[src/rtl/idex_hazard_stage_pkg.sv]
// Shared constants and types for the ID/EX hazard stage: register ids,
// writeback codes and the memory-control slice forced by a bubble.
package idex_hazard_stage_pkg;

    localparam logic [3:0] REG_ZERO  = 4'd0;
    localparam logic [3:0] REG_PC    = 4'd15;
    localparam logic [2:0] REGW_NONE = 3'b000;

    typedef struct packed {
        logic [2:0] regWrite;
        logic       memRead;
        logic       memWrite;
    } idex_mem_ctl_t;

    localparam idex_mem_ctl_t BUBBLE_CTL = '{regWrite: REGW_NONE, memRead: 1'b0, memWrite: 1'b0};

endpackage

[src/rtl/idex_hazard_stage_if.sv]
// Decode-to-execute bundle: decoded ID fields in, registered ID/EX fields,
// stall and bubble count out.
interface idex_hazard_stage_if #(
    parameter int DATA_W = 16,
    parameter int CTRL_W = 8,
    parameter int CNT_W  = 8
);
    logic        [3:0]        ifidOP1;
    logic        [3:0]        ifidOP2;
    logic        [2:0]        idregWrite;
    logic                     idmemRead;
    logic                     idmemWrite;
    logic        [CTRL_W-1:0] idCtrl;
    logic signed [DATA_W-1:0] idA;
    logic signed [DATA_W-1:0] idB;
    logic signed [DATA_W-1:0] idImm;
    logic                     exBusy;
    logic                     flush;

    logic        [3:0]        idexOP1;
    logic        [3:0]        idexOP2;
    logic        [2:0]        idexregWrite;
    logic                     idexmemRead;
    logic                     idexmemWrite;
    logic        [CTRL_W-1:0] idexCtrl;
    logic signed [DATA_W-1:0] idexA;
    logic signed [DATA_W-1:0] idexB;
    logic signed [DATA_W-1:0] idexImm;
    logic                     stall;
    logic        [CNT_W-1:0]  bubbleCnt;

    modport master (
        output ifidOP1, ifidOP2, idregWrite, idmemRead, idmemWrite, idCtrl,
               idA, idB, idImm, exBusy, flush,
        input  idexOP1, idexOP2, idexregWrite, idexmemRead, idexmemWrite, idexCtrl,
               idexA, idexB, idexImm, stall, bubbleCnt
    );

    modport slave (
        input  ifidOP1, ifidOP2, idregWrite, idmemRead, idmemWrite, idCtrl,
               idA, idB, idImm, exBusy, flush,
        output idexOP1, idexOP2, idexregWrite, idexmemRead, idexmemWrite, idexCtrl,
               idexA, idexB, idexImm, stall, bubbleCnt
    );

endinterface

[src/rtl/idex_hazard_stage_load_use.sv]
// Load-use detector: a load in EX whose destination is read by the
// instruction in ID. Register 0 is hardwired and never hazards.
module load_use_detect
    import idex_hazard_stage_pkg::*;
(
    input  logic [3:0] i_ex_op1,
    input  logic [2:0] i_ex_regwrite,
    input  logic       i_ex_memread,
    input  logic [3:0] i_id_op1,
    input  logic [3:0] i_id_op2,
    output logic       o_haz
);

    logic w_ex_writes_reg;
    logic w_src_match;

    assign w_ex_writes_reg = i_ex_memread && (i_ex_regwrite != REGW_NONE) && (i_ex_op1 != REG_ZERO);
    // OP1 is checked too: stores read their data register through OP1.
    assign w_src_match     = (i_ex_op1 == i_id_op1) || (i_ex_op1 == i_id_op2);
    assign o_haz           = w_ex_writes_reg && w_src_match;

endmodule

[src/rtl/idex_hazard_stage.sv]
// ID/EX pipeline register with load-use stall, bubble insertion, branch
// flush, multi-cycle EX hold and a saturating bubble counter.
module idex_hazard_stage
    import idex_hazard_stage_pkg::*;
#(
    parameter int DATA_W = 16,
    parameter int CTRL_W = 8,
    parameter int CNT_W  = 8
) (
    input logic              clk,
    input logic              reset,
    idex_hazard_stage_if.slave bus
);

    function automatic logic [CNT_W-1:0] sat_inc(input logic [CNT_W-1:0] v);
        return (&v) ? v : v + CNT_W'(1);
    endfunction

    logic        [3:0]        r_op1_p1;
    logic        [3:0]        r_op2_p1;
    idex_mem_ctl_t            r_mem_p1;
    logic        [CTRL_W-1:0] r_ctrl_p1;
    logic signed [DATA_W-1:0] r_a_p1;
    logic signed [DATA_W-1:0] r_b_p1;
    logic signed [DATA_W-1:0] r_imm_p1;
    logic        [CNT_W-1:0]  r_bubble_cnt;
    logic                     w_haz;

    load_use_detect u_load_use_detect (
        .i_ex_op1      (r_op1_p1),
        .i_ex_regwrite (r_mem_p1.regWrite),
        .i_ex_memread  (r_mem_p1.memRead),
        .i_id_op1      (bus.ifidOP1),
        .i_id_op2      (bus.ifidOP2),
        .o_haz         (w_haz)
    );

    // ID -> EX boundary: hold on exBusy, else flush/hazard bubble, else capture
    always_ff @(posedge clk or posedge reset) begin
        if (reset) begin
            r_op1_p1     <= '0;
            r_op2_p1     <= '0;
            r_mem_p1     <= BUBBLE_CTL;
            r_ctrl_p1    <= '0;
            r_a_p1       <= '0;
            r_b_p1       <= '0;
            r_imm_p1     <= '0;
            r_bubble_cnt <= '0;
        end else if (!bus.exBusy) begin
            if (bus.flush || w_haz) begin
                r_op1_p1  <= '0;
                r_op2_p1  <= '0;
                r_mem_p1  <= BUBBLE_CTL;
                r_ctrl_p1 <= '0;
                r_a_p1    <= '0;
                r_b_p1    <= '0;
                r_imm_p1  <= '0;
                // A flushed instruction never needed the stall, so it is not counted.
                if (!bus.flush)
                    r_bubble_cnt <= sat_inc(r_bubble_cnt);
            end else begin
                r_op1_p1  <= bus.ifidOP1;
                r_op2_p1  <= bus.ifidOP2;
                r_mem_p1  <= '{regWrite: bus.idregWrite, memRead: bus.idmemRead, memWrite: bus.idmemWrite};
                r_ctrl_p1 <= bus.idCtrl;
                r_a_p1    <= bus.idA;
                r_b_p1    <= bus.idB;
                r_imm_p1  <= bus.idImm;
            end
        end
    end

    assign bus.idexOP1      = r_op1_p1;
    assign bus.idexOP2      = r_op2_p1;
    assign bus.idexregWrite = r_mem_p1.regWrite;
    assign bus.idexmemRead  = r_mem_p1.memRead;
    assign bus.idexmemWrite = r_mem_p1.memWrite;
    assign bus.idexCtrl     = r_ctrl_p1;
    assign bus.idexA        = r_a_p1;
    assign bus.idexB        = r_b_p1;
    assign bus.idexImm      = r_imm_p1;
    assign bus.stall        = w_haz | bus.exBusy;
    assign bus.bubbleCnt    = r_bubble_cnt;

endmodule

[src/flat_wrapper.sv]
// flat-port wrapper written by rule: the top's interface ports become plain ports
module idex_hazard_stage_flat import idex_hazard_stage_pkg::*;
#(
    parameter int DATA_W = 16,
    parameter int CTRL_W = 8,
    parameter int CNT_W  = 8
)
  (clk, reset, bus_ifidOP1, bus_ifidOP2, bus_idregWrite, bus_idmemRead, bus_idmemWrite, bus_idCtrl, bus_idA, bus_idB, bus_idImm, bus_exBusy, bus_flush, bus_idexOP1, bus_idexOP2, bus_idexregWrite, bus_idexmemRead, bus_idexmemWrite, bus_idexCtrl, bus_idexA, bus_idexB, bus_idexImm, bus_stall, bus_bubbleCnt);
  idex_hazard_stage_if #(.DATA_W(DATA_W), .CTRL_W(CTRL_W), .CNT_W(CNT_W)) bus_i ();
  input logic clk;
  input logic reset;
  input wire logic [$bits(bus_i.ifidOP1)-1:0] bus_ifidOP1;
  input wire logic [$bits(bus_i.ifidOP2)-1:0] bus_ifidOP2;
  input wire logic [$bits(bus_i.idregWrite)-1:0] bus_idregWrite;
  input wire logic [$bits(bus_i.idmemRead)-1:0] bus_idmemRead;
  input wire logic [$bits(bus_i.idmemWrite)-1:0] bus_idmemWrite;
  input wire logic [$bits(bus_i.idCtrl)-1:0] bus_idCtrl;
  input wire logic [$bits(bus_i.idA)-1:0] bus_idA;
  input wire logic [$bits(bus_i.idB)-1:0] bus_idB;
  input wire logic [$bits(bus_i.idImm)-1:0] bus_idImm;
  input wire logic [$bits(bus_i.exBusy)-1:0] bus_exBusy;
  input wire logic [$bits(bus_i.flush)-1:0] bus_flush;
  output wire logic [$bits(bus_i.idexOP1)-1:0] bus_idexOP1;
  output wire logic [$bits(bus_i.idexOP2)-1:0] bus_idexOP2;
  output wire logic [$bits(bus_i.idexregWrite)-1:0] bus_idexregWrite;
  output wire logic [$bits(bus_i.idexmemRead)-1:0] bus_idexmemRead;
  output wire logic [$bits(bus_i.idexmemWrite)-1:0] bus_idexmemWrite;
  output wire logic [$bits(bus_i.idexCtrl)-1:0] bus_idexCtrl;
  output wire logic [$bits(bus_i.idexA)-1:0] bus_idexA;
  output wire logic [$bits(bus_i.idexB)-1:0] bus_idexB;
  output wire logic [$bits(bus_i.idexImm)-1:0] bus_idexImm;
  output wire logic [$bits(bus_i.stall)-1:0] bus_stall;
  output wire logic [$bits(bus_i.bubbleCnt)-1:0] bus_bubbleCnt;
  assign bus_i.ifidOP1 = bus_ifidOP1;
  assign bus_i.ifidOP2 = bus_ifidOP2;
  assign bus_i.idregWrite = bus_idregWrite;
  assign bus_i.idmemRead = bus_idmemRead;
  assign bus_i.idmemWrite = bus_idmemWrite;
  assign bus_i.idCtrl = bus_idCtrl;
  assign bus_i.idA = bus_idA;
  assign bus_i.idB = bus_idB;
  assign bus_i.idImm = bus_idImm;
  assign bus_i.exBusy = bus_exBusy;
  assign bus_i.flush = bus_flush;
  assign bus_idexOP1 = bus_i.idexOP1;
  assign bus_idexOP2 = bus_i.idexOP2;
  assign bus_idexregWrite = bus_i.idexregWrite;
  assign bus_idexmemRead = bus_i.idexmemRead;
  assign bus_idexmemWrite = bus_i.idexmemWrite;
  assign bus_idexCtrl = bus_i.idexCtrl;
  assign bus_idexA = bus_i.idexA;
  assign bus_idexB = bus_i.idexB;
  assign bus_idexImm = bus_i.idexImm;
  assign bus_stall = bus_i.stall;
  assign bus_bubbleCnt = bus_i.bubbleCnt;
  idex_hazard_stage #(.DATA_W(DATA_W), .CTRL_W(CTRL_W), .CNT_W(CNT_W)) u_core (.clk(clk), .reset(reset), .bus(bus_i));
endmodule
[config.mk]
export PLATFORM = ihp-sg13g2
export DESIGN_NAME = idex_hazard_stage_flat
export DESIGN_NICKNAME = d
export VERILOG_FILES = /design/src/rtl/idex_hazard_stage_pkg.sv /design/src/rtl/idex_hazard_stage_if.sv /design/src/rtl/idex_hazard_stage_load_use.sv /design/src/rtl/idex_hazard_stage.sv /design/src/flat_wrapper.sv
export SDC_FILE = /design/constraint.sdc
export NUM_CORES = 1
export LEC_CHECK = 0
export BUFFER_PORTS_ARGS = -buffer_cell sg13g2_buf_1
export CORE_ASPECT_RATIO = 1.1
export CORE_MARGIN = 17
export CORE_UTILIZATION = 45
export CTS_BUF_LIST = sg13g2_buf_4 sg13g2_buf_8
export CTS_CLUSTER_SIZE = 8
export DETAILED_ROUTE_END_ITERATION = 8
export PLACE_DENSITY_LB_ADDON = 0.3
export SLEW_MARGIN = 20
export SYNTH_ARGS = -nofsm -noshare
export SYNTH_HDL_FRONTEND = slang
export SYNTH_SLANG_ARGS = --single-unit
[constraint.sdc]
create_clock -name clk -period 2.1 [get_ports clk]
set_clock_uncertainty 0.1 [all_clocks]
set_input_delay 0.105 -clock clk [delete_from_list [all_inputs] [get_ports clk]]
set_output_delay 0.105 -clock clk [all_outputs]
set_load 0.1 [all_outputs]
==> flow_summary.toml <==
[cts]
cts_buffers = 17
cts_num_sinks = 77
insertion_delay_ns = 0.33
post-cts-setup-buffer-count = 0
cts_resized = 0
clk_transition_reported_paths_ns = 0.03
tritoncts = "done"
ctsLongestPathBuffers = 2
cts-htree-levels = 4
cts_root_buffer = "buf_4"

[final_layout]
regArea_um2 = 3770
antennaDiodeCount = 0
fillers = 597
syn2layout_area_growth_pct = 44.1
fin_cells = 611
final_nets = 683
drive_above_1_share_pct = 3.60
multiInputGateArea_um2 = 1620

[critical_path]
crit_required_ns = 2.21
reg2reg_depth = 9
r2r_end = "u_core.bus.idexCtrl[3]"
critPathMaxFanout = 8
cp-start-kind = "flip-flop"
critical_path_class = "reg2reg"
endpoint_kind = "flip-flop"
r2r_slack_ns = 0.20
critPathArrivalTime_ns = 2.01
worstReg2RegStart = "u_core.bus.idexOP1[0]"

[die]
dieArea_um2 = 22600
start_util_pct = 47.2
die_y_um = 156
rows = 31
die_x_um = 145
nWellTaps = 0
core_region_area_um2 = 12900
io_pins = 151

[drt]
drt-initial-drc-count = 108
wl_metal4_um = 148
wl_per_cell_um = 23.5
drtPass1Iterations = 4
viasPerCell = 4.96
wl_metal3_um = 6390
vias = 3028
ant_nets = 0
top_layer_used = "Metal4"
routed_wl_um = 14400
post-route-drc-count = 0
wl_metal2_um = 7820

[run]
drv_cap = 0

[placed_design]
place_congestion = 0.560
port_buffers = 150
placed_cells = 516
hpwl_um = 10500
dp_slack_ns = 0.501

[sta]
setup_tns_ns = 0
period_minus_slack_ns = 1.90
worstMarginPinSlew_ns = 0.444
slew-limit-headroom_pct = 82.3
slew_viol_final = 0
setup_ws_ns = 0.199
setup_viol = 0
period_share_pct = 90.5
hold_ws_ns = 0.00509
maxClockFrequency_mhz = 526
hold_viol = 0
drv_fanout = 1
rsz0062_at_grt = "no"

[power]
p_sw_share_pct = 24.5
p_per_area_nw_per_um2 = 431
p_leak_uw = 0.330
total_power_uw = 3790
seq_power_share_pct = 56.7
intPower_uw = 2870
p_switching_uw = 927
power_frac_clock_pct = 25.0
power_frac_comb_pct = 18.3
irDropWorstVdd_uv = 9270

[synth]
synth-seq-area-share_pct = 61.8
synth_flop_cell = "dfrbpq_1"
post_synth_num_cell_types = 21
avgSynthCellArea_um2 = 17.9
synth_top_area_share_pct = 61.8
synth-seq-cells = 77
syn-instance-count = 341
yosysWarnings = 1
synth_area_leaders = "dfrbpq_1 62%, o21ai_1 10%, nand2_1 8.2%, inv_1 6.2%, xnor2_1 3.3%"
yosysMostFrequentCell = "dfrbpq_1"
syn_area_um2 = 6100
yosysTopAreaCell = "dfrbpq_1"
synth_nets = 414
synth_common_cells = "77 x dfrbpq_1, 70 x inv_1, 69 x nand2_1, 69 x o21ai_1, 14 x xnor2_1"

[outcome]
status = "finished, violations left"
violations = "max-fanout violations"

[global_route]
grt_pass1_vias = 3381
antenna_found_initial = 0
grt_max_degree = 17
gr-total-overflow = 0
grt_pass1_wl_um = 22400
grt_usage_pct = 8.91

[worst_hold_path]
worstHoldPathType = "in2async"
flip-flops by register name, indices dropped and copies added (netlist names):
signal                   cells
u_core.bus.idexOP2           4
u_core.bus.idexImm          16
u_core.bus.idexCtrl          8
u_core.bus.idexA            16
u_core.bus.idexmemWrite      1
u_core.bus.bubbleCnt         8
u_core.bus.idexB            16
u_core.bus.idexOP1           4
u_core.bus.idexregWrite      3
u_core.bus.idexmemRead       1
power by group through the flow:
stage                     logic (µW)  clock network [µW]  registers [µW]
after floorplan                  128                   0            2530
after global placement           601                   0            2170
after detailed placement         607                   0            2170
after CTS                        696                 970            2150
after global routing             732                1020            2160
final                            695                 948            2150
critical path, stage by stage (launching register included):
cell           delay [ns]
dfrbpq_1             0.23
xnor2_1              0.12
nand4_1              0.16
a21oi_2              0.13
nand2b_1             0.15
buf_2                0.14
buf_2                0.10
buf_1                0.17
o21ai_1              0.09
dlygate4sd3_1        0.38
metrics by stage:
| step | area (µm²) | util [%] |
|---|---|---|
| floorplan | 6100 | - |
| global placement | 7160 | 55.3 |
| detailed placement | 7160 | 55.4 |
| CTS | 8800 | 68.0 |
| global route | 8800 | 68.0 |
| finish | 8800 | 68.0 |
placed cells by master, fill, tap and decap left out, drive strengths merged:
cell	count
nand4	8
and3	2
nand3	4
or2	1
o21ai	69
nor2	1
dlygate4sd3	75
and2	2
nand2	69
or4	1
a21oi	1
xnor2	14
inv	73
nand2b	3
mux2	1
and4	1
or3	1
buf	208
dfrbpq	77
how the worst max path moves through the flow:
stage	slack, ns	startpoint	depth (start not counted)	endpoint
floorplan	0.35	reset	1	u_core.bus.bubbleCnt[0]
global placement	0.65	u_core.bus.idexOP1[0]	7	u_core.bus.idexA[2]
detailed placement	0.50	u_core.bus.idexOP1[0]	9	u_core.bus.idexImm[14]
CTS	0.21	u_core.bus.idexOP1[0]	9	u_core.bus.idexCtrl[3]
global route	0.03	u_core.bus.idexOP1[2]	9	u_core.bus.idexCtrl[3]
finish	0.20	u_core.bus.idexOP1[0]	9	u_core.bus.idexCtrl[3]
cells by family (layout without fill, tap and decap cells):
family          count (synthesis)  after routing  share of synthesized area, %
xor+xnor                       14             14                          3.33
flops                          77             77                          61.8
compound gates                 70             70                          10.5
buf+inv                        86            356                          11.7
mux                             1              1                         0.297
simple gates                   93             93                          12.4
timing repair:
action | 4_1_cts | 5_1_grt
setup endpoints to repair | 0 | 0
hold endpoints to repair | 69 | 0
hold buffers | 75 | 0
cell type report:
class                   count  area share [%]
inverters                  70            4.33
repair buffers            266            29.7
clock buffers              17            4.46
flip-flops and latches     77            42.9
clock inverters             3           0.186
multi-input cells         178            18.4
layer usage:
metal / up-vias / global-route usage (%)
Metal4: 0 / 0
Metal5: - / 0
Metal1: 1662 / -
Metal3: 32 / 13.8
Metal2: 1334 / 23.1
Power figures use the tool's default switching activity.
